$ cat config.mk
export PLATFORM = asap7
export DESIGN_NAME = pc_fetch
export DESIGN_NICKNAME = d
export VERILOG_FILES = /design/src/rtl/pc_fetch.sv
export SDC_FILE = /design/constraint.sdc
export NUM_CORES = 1
export LEC_CHECK = 0
export BUFFER_PORTS_ARGS = -buffer_cell BUFx2_ASAP7_75t_R
export CORE_ASPECT_RATIO = 1.4
export CORE_MARGIN = 1.5
export CORE_UTILIZATION = 45
export CORNER = BC
export CTS_CLUSTER_SIZE = 28
export DETAILED_ROUTE_END_ITERATION = 6
export GPL_TIMING_DRIVEN = 1
export PLACE_DENSITY = 0.76
export SYNTH_ARGS = -nofsm -noshare
export SYNTH_HDL_FRONTEND = slang
export SYNTH_SLANG_ARGS = --single-unit
$ cat constraint.sdc
# times in ps, capacitances in fF
create_clock -name clk -period 340 [get_ports clk]
set_input_delay 34 -clock clk [delete_from_list [all_inputs] [get_ports clk]]
set_output_delay 34 -clock clk [all_outputs]
set_load 10 [all_outputs]
$ cat src/rtl/pc_fetch.sv
// ---------------------------------------------------------------------------
// pc_fetch -- instruction fetch program counter with redirect buffering,
// terminal halt and saturating statistics counters.
//
// Parameters
//   RESET_PC        word-index fetch address loaded on reset
//   CNT_W           width of each statistics counter
//
// Ports
//   clk             single clock, all state updates on its rising edge
//   rst_n           asynchronous active-low reset
//   stall           hazard unit requests the PC be held
//   halt            terminal stop request (syscall/exit)
//   pc_bj           redirect request from the branch/jump target selector
//   redirect_target word-index redirect address, valid while pc_bj=1
//   pc              current fetch word address (registered)
//   pc_plus1        pc+1 modulo 2^32 (combinational)
//   flush_ifid      IF/ID bubble request in the cycle a redirect is applied
//   redirect_pending a redirect that arrived during a stall is buffered
//   halted          fetch permanently frozen until reset
//   bj_count        number of applied redirects (saturating)
//   stall_count     number of stalled, non-halted cycles (saturating)
// ---------------------------------------------------------------------------
module pc_fetch #(
   parameter logic [31:0] RESET_PC = 32'h0000_0000,
   parameter int          CNT_W    = 32
) (
   input  logic             clk,
   input  logic             rst_n,
   input  logic             stall,
   input  logic             halt,
   input  logic             pc_bj,
   input  logic [31:0]      redirect_target,
   output logic [31:0]      pc,
   output logic [31:0]      pc_plus1,
   output logic             flush_ifid,
   output logic             redirect_pending,
   output logic             halted,
   output logic [CNT_W-1:0] bj_count,
   output logic [CNT_W-1:0] stall_count
);

   typedef enum logic {
      ST_RUN,
      ST_HALTED
   } state_t;

   state_t           state;
   state_t           state_next;
   logic [31:0]      pc_next;
   logic [31:0]      target_buf;
   logic [31:0]      target_buf_next;
   logic             pending_next;
   logic [CNT_W-1:0] bj_count_next;
   logic [CNT_W-1:0] stall_count_next;

   logic stop;
   logic live_redirect;
   logic buffered_redirect;
   logic capture;

   assign halted   = (state == ST_HALTED);
   assign pc_plus1 = pc + 32'd1;

   // Request decode in priority order. A live redirect only exists when not
   // stalled; the buffered one only fires once nothing live competes with it,
   // which on an unstalled cycle means pc_bj is low.
   always_comb begin
      stop              = halt | halted;
      live_redirect     = ~stop & pc_bj & ~stall;
      buffered_redirect = ~stop & redirect_pending & ~stall & ~pc_bj;
      capture           = ~stop & pc_bj & stall;
   end

   // The bubble request is purely combinational; it is gated by rst_n so a
   // stray pc_bj during reset cannot produce a flush.
   assign flush_ifid = rst_n & (live_redirect | buffered_redirect);

   // Next-state and next-value logic. Defaults hold everything, then each
   // priority branch overrides only what it changes.
   always_comb begin
      state_next       = state;
      pc_next          = pc;
      target_buf_next  = target_buf;
      pending_next     = redirect_pending;
      bj_count_next    = bj_count;
      stall_count_next = stall_count;

      if (stop) begin
         state_next   = ST_HALTED;
         pending_next = 1'b0;
      end else if (live_redirect) begin
         pc_next      = redirect_target;
         pending_next = 1'b0;
      end else if (buffered_redirect) begin
         pc_next      = target_buf;
         pending_next = 1'b0;
      end else if (stall) begin
         if (capture) begin
            target_buf_next = redirect_target;
            pending_next    = 1'b1;
         end
      end else begin
         pc_next = pc_plus1;
      end

      if ((live_redirect | buffered_redirect) && (bj_count != {CNT_W{1'b1}})) begin
         bj_count_next = bj_count + CNT_W'(1);
      end

      if (stall && !stop && (stall_count != {CNT_W{1'b1}})) begin
         stall_count_next = stall_count + CNT_W'(1);
      end
   end

   // State register; reset discards any in-flight redirect or halt.
   always_ff @(posedge clk or negedge rst_n) begin
      if (!rst_n) begin
         state            <= ST_RUN;
         pc               <= RESET_PC;
         target_buf       <= 32'd0;
         redirect_pending <= 1'b0;
         bj_count         <= '0;
         stall_count      <= '0;
      end else begin
         state            <= state_next;
         pc               <= pc_next;
         target_buf       <= target_buf_next;
         redirect_pending <= pending_next;
         bj_count         <= bj_count_next;
         stall_count      <= stall_count_next;
      end
   end

endmodule

# --- After elaboration in Yosys (flattened, before gate mapping) ---
# Cells that the tools add are included.
totals:
  ff_bits: 130
  input_bits: 37
  elab_cells: 43
op_classes:
  add_sub_neg: 3
  eq_ne: 3
  mux: 8
  bitwise_logic: 14
  reduce_logical: 9
ops:
  columns: ["operator", "count"]
  rows:
  - ["$add 32x1->32 const B", 3]
  - ["$mux 32", 3]
  - ["$ne 32x32->1 const B", 2]
  - ["$reduce_bool 4->1", 2]
  - ["$and 1x1->1", 7]
  - ["$mux 1", 5]
  - ["$not 1->1", 5]
  - ["$reduce_and 5->1", 1]
  - ["$reduce_and 2->1", 2]
  - ["$logic_and 1x1->1", 3]
  - ["$ne 3x1->1 const B", 1]
  - ["$or 1x1->1", 2]
  - ["$logic_not 1->1", 1]

# --- Longest topological paths before layout ---
# Gate-level depths: netlist (run 1).
depth:
  word_depth: 9
  mapped_depth: 9
  mapped_depth_nobuf: 6

# --- Worst setup path before layout (run 1) ---
# Ideal clock, no wire load.
synth_timing:
  path_type: "register -> register"
  from: "register pc[0]"
  to: "register pc[18]"
  arrival_time_ps: 286.5
  setup_slack_ps: 38.5
  path_stages_with_launch: 8
  path_buffers: 1
  synth_period_minus_slack_ps: 301.5
  cell_sequence: "DFFASRHQNx1 -> OR5x1 -> OR4x1 -> BUFx3 -> OR3x1 -> OR3x1 -> AOI21x1 -> AO221x1"
synth_via:
  elab_chain_len: 4
synth_lines:
  columns: ["element", "line", "rtl"]
  rows:
  - ["start, declared", "34", "output logic [31:0] pc,"]
  - ["start signal, assigned", "127", "pc <= pc_next;"]
  - ["$add 32x1->32", "63", "assign pc_plus1 = pc + 32'd1;"]
  - ["net pc_plus1[18]", "35", "output logic [31:0] pc_plus1,"]
  - ["$mux 32", "98", "end else if (stall) begin"]
  - ["$mux 32", "95", "end else if (buffered_redirect) begin"]
  - ["$mux 32", "92", "end else if (live_redirect) begin"]
# The timed path passes the listed nets, and every way through them passes these cells. The select of a mux whose other input is x is not followed.
# A chain may end at the register's enable or synchronous reset.

# --- Final worst setup path (run 1) ---
layout_timing:
  from: "register pc[17]"
  to: "output pc_plus1[23]"
layout_via:
  elab_chain_len: 1
layout_lines:
  columns: ["element", "line"]
  rows:
  - ["$add 32x1->32", "63"]
  - ["end, declared", "35"]
# No other way between the ends.

==> results of run 1 <==
[placed cells by master, fill, tap and decap left out, types with 2 or more instances in the layout]
cell and instances:
AND2x2 26, AND3x1 19, AND4x1 3, AO21x1 63, AO221x1 16, AO22x1 2
AO32x1 8, AOI21x1 11, AOI22x1 3, BUFx10 16, BUFx12 3, BUFx2 229
BUFx3 29, BUFx6f 2, BUFx8 3, DFFASRHQNx1 130, INVx1 121, INVx3 4
INVx4 2, INVx5 4, NAND2x1 21, NAND3x1 2, NOR2x1 58, NOR3x1 4
OA211x2 14, OA21x2 21, OA22x2 2, OAI21x1 15, OR2x2 8, OR3x1 44
OR3x2 2, OR4x1 35, OR5x1 16, TIEHIx1 130, XNOR2x1 3, XNOR2x2 59
[registers in the layout (all words and copies together), names as in the netlist]
signal	flops
bj_count	32
halted	1
stall_count	32
redirect_pending	1
pc	32
target_buf	32
[tightest hold or removal path: cells and delay by family]
family	cells	cell delay, ps
buf+inv	3	52
[what timing repair did]
action | CTS | global route
pin swaps | 2 | 5
cloned | 0 | 0
endpoints found under the hold margin | 84 | 0
hold buffers | 69 | 0
gates resized for setup | 3 | 6
setup endpoints to repair | 11 | 10
setup buffers | 6 | 9
[final cells by class]
type / instances / area share, %
inverters: 123 / 3.90
clock buffers: 23 / 3.30
multi-input cells: 462 / 35.9
flip-flops and latches: 130 / 35.4
clock inverters: 9 / 0.565
well taps: 134 / 2.81
repair buffers: 261 / 14.1
tie cells: 130 / 4.08
[path summary, 6_finish.rpt]
path,to,cells past startpoint
worst min register to register,stall_count[31],1
max in group asynchronous,target_buf[8],4
worst min-delay path,bj_count[28],3
worst max-delay path,pc_plus1[23],6
worst max register to register,bj_count[30],6
min in group clk,halted,4
[power breakdown]
group / switching [mW] / internal, mW
logic: 0.0845 / 0.0439
registers: 0.00954 / 0.436
clock network: 0.252 / 0.393
total: 0.347 / 0.873
[cells in the mapped netlist (11+ instances only)]
cell / n / area (sq um)
XNOR2x2: 59 / 9.46
DFFASRHQNx1: 130 / 49.3
BUFx2: 25 / 1.82
AO21x1: 63 / 5.51
INVx1: 121 / 5.29
NAND2x1: 21 / 1.84
OR5x1: 16 / 1.87
OAI21x1: 15 / 1.75
AOI21x1: 11 / 1.28
AND2x2: 26 / 2.27
AND3x1: 19 / 1.66
AO221x1: 16 / 2.33
OR3x1: 45 / 3.94
OA211x2: 14 / 1.63
OR4x1: 36 / 3.67
OA21x2: 21 / 2.14
NOR2x1: 58 / 5.07
[kinds of logic (layout without fill, tap and decap cells)]
| family | Yosys count | after routing |
|---|---|---|
| XOR/XNOR | 63 | 63 |
| buffers and inverters | 154 | 416 |
| flip-flops | 130 | 130 |
| AO/OA/AOI/OAI | 158 | 158 |
| other | 1 | 130 |
| AND/OR/NAND/NOR | 241 | 241 |
[metal layers]
metal | up-vias | wire length, microns | share of wire [%] | track usage (%)
M3 | 604 | 1360 | 52 | 19.9
M6 | 0 | 0 | 0 | 0
M5 | 0 | 103 | 4.0 | 3.09
M1 | 3148 | - | - | -
M7 | - | 0 | 0 | 0
M2 | 4650 | 847 | 33 | 18.3
M4 | 120 | 282 | 11 | 3.25
[per-stage QoR]
stage               setup TNS [ps]  instances  hold slack, ps  instance area (sq um)
floorplan                        0        876            17.1                    113
global placement                 0       1156            39.3                    127
detailed placement               0       1156            40.0                    127
CTS                              0       1263            1.90                    138
global route                 -1.89       1272           0.903                    139
finish                           0       1272            1.06                    139
==> impl_results.md, run 1 <==
- Crit share post-route: a little over nine tenths
- Drt total wl: 2590 microns
- Slew @ Worst Pin: around 190 ps
- DP HPWL: around 1900 microns
- Worst min-delay path class: in -> async
- PortBufs: around 170
- Crit Path Class: reg -> out
- Status: finished clean
- Largest family of logic cells by synthesized area: simple AND/OR/NAND/NOR gates
- Reg area: just under 50 sq um
- CP arrival: about 300 ps
- # IOs: approximately 170
- # DRC: 0
- Critical Path Source: pc[17]
- Xor/xnor share of the synthesized area: 9.48%
- Synth Area per Inst: roughly 0.14 sq um
- Reg2reg start: bj_count[9]
- Leak: approximately 83 nW
- Fillers: between 1000 and 1500
- VDD IR max: roughly 0.0038 V
- Share of cells above drive strength 1: between 30% and 40%
- Total buffers and inverters traversed by the critical path: 1
- Crit start category: register
- Simple-gate area share of the yosys netlist: a little over a fifth
- Routed length per placed instance: a little over 2 microns
- Area growth syn-to-layout: 30.1%
- Detailed-router iteration count before antenna repair: 4
- Nets@finish: ~1200
- Register-to-Register Setup Slack: between 70 and 80 ps
- Fmax achieved: ~3.0 GHz
- Clock Latency Late Sink: between 60 and 70 ps
- Worst stage delay on the critical path: between 40 and 50 ps
- Adder-cell share of the synthesized area: 0%
- Die H: 21.3 microns
- Die extent in x: between 15 and 20 microns
- CTS Buf Count: 17
- # setup viols final: 0
- Setup ws final: approximately 4.9 ps
- Area of the multi-input gates: approximately 50 sq um
- CTS tree: done
- Largest net degree at the start of global routing: slightly below 80
- Register area share after synthesis: a little under half
- Pre-CTS WS: roughly 47 ps
- TritonCTS Sinks: between 100 and 150
- Iter 0 DRT Violations: between 200 and 250
- Pins Over Slew Limit: 0
- Compound-cell area share of the yosys netlist: 16.0%
- Number of core rows: 67
- Worst Skew: between 4 and 5 ps
- Total gr overflow: 0
- Worst Path Required: about 300 ps
- Worst slew margin: about two fifths
- Ant. Diodes: 0
- Cell family with most CP delay: simple AND/OR/NAND/NOR gates
- Post-layout util: between 50% and 60%
- Synth Register Bits: 130
- Final ANT Viol Nets: 0
- Gr usage total: under 10%
- Crit-path max FO: 8
- Distinct cell type count after synthesis: 38
- PwrDens: between 8000 and 9000 nW/um^2
- Pwr Total: 1.22 mW
- Root Driver: BUFx4
- Via count: 8522
- Ys flop type: DFFASRHQNx1
- Slowest CP cell: DFFASRHQNx1
- Max_cap viols: 0
- Asr flop ratio synth: 100%
- Worst Setup End Kind: output port
- Mapped Area: around 110 sq um
- Initial core utilization: 45.5%
- Die area: ~340 sq um
- Ys Warns: 1
- Number of global-route vias before repair: ~7900
- Routability Congestion: ~0.57
- Final hold violation count: 0
- Crit path cell chain: OR4x1 > OR4x1 > OR3x2 > OR3x2 > AND2x4 > BUFx2
- DR vias/cell: around 6.7
- H-tree levels: 4
- First-pass GRT wire length: between 4000 and 5000 microns
- Clk slew on worst S/H paths: between 10 and 15 ps
- Fin crit period: around 340 ps
- CTS max path bufs: 2
- Cell count after synthesis: ~750
- Core area: 235 sq um
No activity file was read; power rests on OpenSTA's default activity.
==> run 2, diff against run 1 <==
--- a/config.mk
+++ b/config.mk
@@ -5,6 +5,7 @@
 export SDC_FILE = /design/constraint.sdc
 export NUM_CORES = 1
 export LEC_CHECK = 0
+export ABC_AREA = 1
 export BUFFER_PORTS_ARGS = -buffer_cell BUFx2_ASAP7_75t_R
 export CORE_ASPECT_RATIO = 1.4
 export CORE_MARGIN = 1.5
@@ -13,7 +14,7 @@
 export CTS_CLUSTER_SIZE = 28
 export DETAILED_ROUTE_END_ITERATION = 6
 export GPL_TIMING_DRIVEN = 1
-export PLACE_DENSITY = 0.76
+export PLACE_DENSITY = 0.74
 export SYNTH_ARGS = -nofsm -noshare
 export SYNTH_HDL_FRONTEND = slang
 export SYNTH_SLANG_ARGS = --single-unit
==> impl_results.md, run 2 <==
- Ys flop type: DFFASRHQNx1 (unchanged)
- Number of core rows: 74 (was 67)
- Drt total wl: 3100 microns (was 2590 microns)
- Gr usage total: 9.49% (was 9.17%)
- PortBufs: 167 (unchanged)
- M2 wire length: 1030 microns (was 847 microns)
- Die extent in x: 17.4 microns (was 16.0 microns)
- Fmax achieved: 3.05 GHz (was 2.98 GHz)
- Routed length per placed instance: 2.04 microns (about the same)
- Worst Setup End Kind: output port (unchanged)
- Crit share post-route: 96.4% (was 98.5%)
- Reg2reg start: bj_count[0] (was bj_count[9])
- Total gr overflow: 0 (unchanged)
- Initial core utilization: 45.6% (was 45.5%)
- PwrDens: 9400 nW/um^2 (was 8760 nW/um^2)
- Routed wl M4: 293 microns (was 282 microns)
- Distinct cell type count after synthesis: 30 (was 38)
- Synth Area per Inst: 0.132 sq um (was 0.143 sq um)
- Worst Skew: 3.47 ps (was 4.23 ps)
- # DRC: 0 (unchanged)
- Synth area leader: DFFASRHQNx1 (unchanged)
- Leak: 90.3 nW (was 83.1 nW)
- Worst Path Required: 306 ps (about the same)
- Share of cells above drive strength 1: 30.4% (was 37.8%)
- Fin crit period: 328 ps (was 335 ps)
- M3 WL post-DR: 1680 microns (was 1360 microns)
- # IOs: 168 (unchanged)
- Crit start category: register (unchanged)
- CTS max path bufs: 2 (unchanged)
- Total buffers and inverters traversed by the critical path: 1 (unchanged)
- Die area: 405 sq um (was 341 sq um)
- Post-DP Area: 152 sq um (was 127 sq um)
- Unrepaired setup endpoints after global routing: no
- Register area share after synthesis: 37.5% (was 46.0%)
- Synth top cells by count: NOR2x1 (194), INVx1 (131), DFFASRHQNx1 (130) (was DFFASRHQNx1 (130), INVx1 (121), AO21x1 (63))
- CP arrival: 294 ps (was 301 ps)
- Setup tns final: 0 ps (unchanged)
- Pre-CTS WS: 71.0 ps (was 47.4 ps)
- Mapped Area: 131 sq um (was 107 sq um)
- Reg area: 49.3 sq um (unchanged)
- Asr flop ratio synth: 100% (unchanged)
- Commonest non-fill, non-tap cell in the layout: BUFx2 (unchanged)
- Int Pwr: 1.03 mW (was 873 uW)
- Number of global-route vias before repair: 9281 (was 7943)
- CTS tree: done (unchanged)
- Nets@finish: 1398 (was 1162)
- Ys Warns: 1 (unchanged)
- Psw: 494 uW (was 347 uW)
- Crit path cell chain: NOR2x1 > NAND2x1 > NOR2x1 > NAND2x1 > NOR2x1 > XOR2x2 > BUFx2 (was OR4x1 > OR4x1 > OR3x2 > OR3x2 > AND2x4 > BUFx2)
- Crit Path Class: reg -> out (unchanged)
- Final ANT Viol Nets: 0 (unchanged)
- Cell count after synthesis: 997 (was 747)
- Top cell by count, worst path: NOR2x1
- Ant. Diodes: 0 (unchanged)
- Sw frac: 32.4% (was 28.4%)
- Die H: 23.2 microns (was 21.3 microns)
- Synth Register Bits: 130 (unchanged)
- Final hold violation count: 0 (unchanged)
- Area of the multi-input gates: 73.1 sq um (was 49.9 sq um)
- Top cell type's share of synthesized area: 37.5% (was 46.0%)
- Crit-path max FO: 5 (was 8)
- Routability Congestion: 0.593 (was 0.567)
- Commonest cells after routing, fill and taps aside: BUFx2 (238), NOR2x1 (193), INVx1 (131) (was BUFx2 (229), DFFASRHQNx1 (130), TIEHIx1 (130))
- DP HPWL: 2420 microns (was 1930 microns)
- Seq pwr share: 33.4% (was 36.6%)
- H-tree levels: 4 (unchanged)
- Top cells by area, synth: DFFASRHQNx1 (38%), NOR2x1 (13%), XOR2x2 (8.3%) (was DFFASRHQNx1 (46%), XNOR2x2 (8.8%), AO21x1 (5.1%))
- Clock Latency Late Sink: 63 ps (about the same)
- Status: finished clean (unchanged)
- # setup viols final: 0 (unchanged)
- Worst min-delay path class: in -> async (unchanged)
- Clock power share: 43.7% (was 52.9%)
- First-pass GRT wire length: 4880 microns (was 4080 microns)
- DR vias/cell: 6.39 (was 6.70)
- Root Driver: BUFx4 (unchanged)
- Comb power frac: 22.8% (was 10.5%)
- Via count: 9706 (was 8522)
- CTS Buf Count: 17 (unchanged)
- Worst stage delay on the critical path: 55 ps (was 49 ps)
- Iter 0 DRT Violations: 141 (was 239)
- Critical Path Source: pc[0] (was pc[17])
- Slew @ Worst Pin: 151 ps (was 189 ps)
- Detailed-router iteration count before antenna repair: 4 (unchanged)
- Slowest CP cell: DFFASRHQNx1 (unchanged)
- Worst slew margin: 52.9% (was 41.0%)
- Pins Over Slew Limit: 0 (unchanged)
- Final instance area: 162 sq um (was 139 sq um)
- Cell family with most CP delay: simple AND/OR/NAND/NOR gates (unchanged)
- Hold slack: 3.41 ps (was 1.06 ps)
- VDD IR max: 0.00427 V (was 0.00384 V)
- TritonCTS Sinks: 130 (unchanged)
- Area growth syn-to-layout: 23.8% (was 30.1%)
- Fillers: 1591 (was 1220)
- Max_cap viols: 0 (unchanged)
- Clk slew on worst S/H paths: 11 ps (was 12 ps)
- Count leader, synth: NOR2x1 (was DFFASRHQNx1)
- Largest net degree at the start of global routing: 55 (was 79)
- Setup ws final: 12.2 ps (was 4.93 ps)
- Core area: 288 sq um (was 235 sq um)
-- run 2: tightest hold or removal path: stages --
cell and delay, ps:
BUFx2 10, BUFx2 12, BUFx3 28
-- run 2: kinds of logic after synthesis --
| logic type | share of synthesized area, % |
|---|---|
| other | 0.0333 |
| buffers and inverters | 6.85 |
| DFF | 37.5 |
| AOI/OAI and AO/OA | 18.3 |
| xor gates and xnor gates | 8.31 |
| and+or+nand+nor | 29.0 |
-- run 2: final timing paths --
path,endpoint,slack [ps],depth (start not counted)
worst min register to register,stall_count[5],43,1
min in group clk,target_buf[17],10,4
worst max-delay path,pc_plus1[31],12,7
max in group asynchronous,stall_count[2],228,4
worst max register to register,bj_count[30],65,8
worst min-delay path,target_buf[26],3,3
-- run 2: power groups by stage --
stage,logic (mW),registers (mW),clock network (mW)
after floorplan,0.256,0.515,0
after global placement,0.330,0.519,0
after detailed placement,0.332,0.519,0
after CTS,0.350,0.510,0.676
after global routing,0.362,0.513,0.694
final,0.349,0.510,0.668
-- run 2: area by class of cell --
cell class                 count  area share (%)
timing repair buffer         249            11.3
tie                          130            3.50
clock buffer                  29            3.36
multi-input combinational    695            45.0
clock inverter                 1          0.0449
sequential                   130            30.3
inverter                     138            3.80
tap                          148            2.66
-- run 2: what timing repair did --
action / in CTS / in global routing
gates resized for setup: 0 / 1
setup buffers: 0 / 0
hold buffers: 69 / 0
endpoints found under the setup margin: 0 / 1
hold endpoints to repair: 105 / 0
-- run 2: stage by stage --
| stage | std cells | power, mW | utilization [%] |
|---|---|---|---|
| detailed placement | 1421 | 0.851 | 52.7 |
| global route | 1520 | 1.57 | 56.4 |
| CTS | 1520 | 1.54 | 56.4 |
| floorplan | 1126 | 0.771 | - |
| finish | 1520 | 1.53 | 56.4 |
| global placement | 1421 | 0.849 | 52.7 |
-- run 2: metal layers --
layer,global-route usage (%),part of all wire [%],vias to the layer above
M7,0,0,-
M1,-,-,3732
M5,2.35,2.9,0
M4,3.31,9.5,95
M3,21.3,54,529
M6,0,0,0
M2,19.0,33,5350
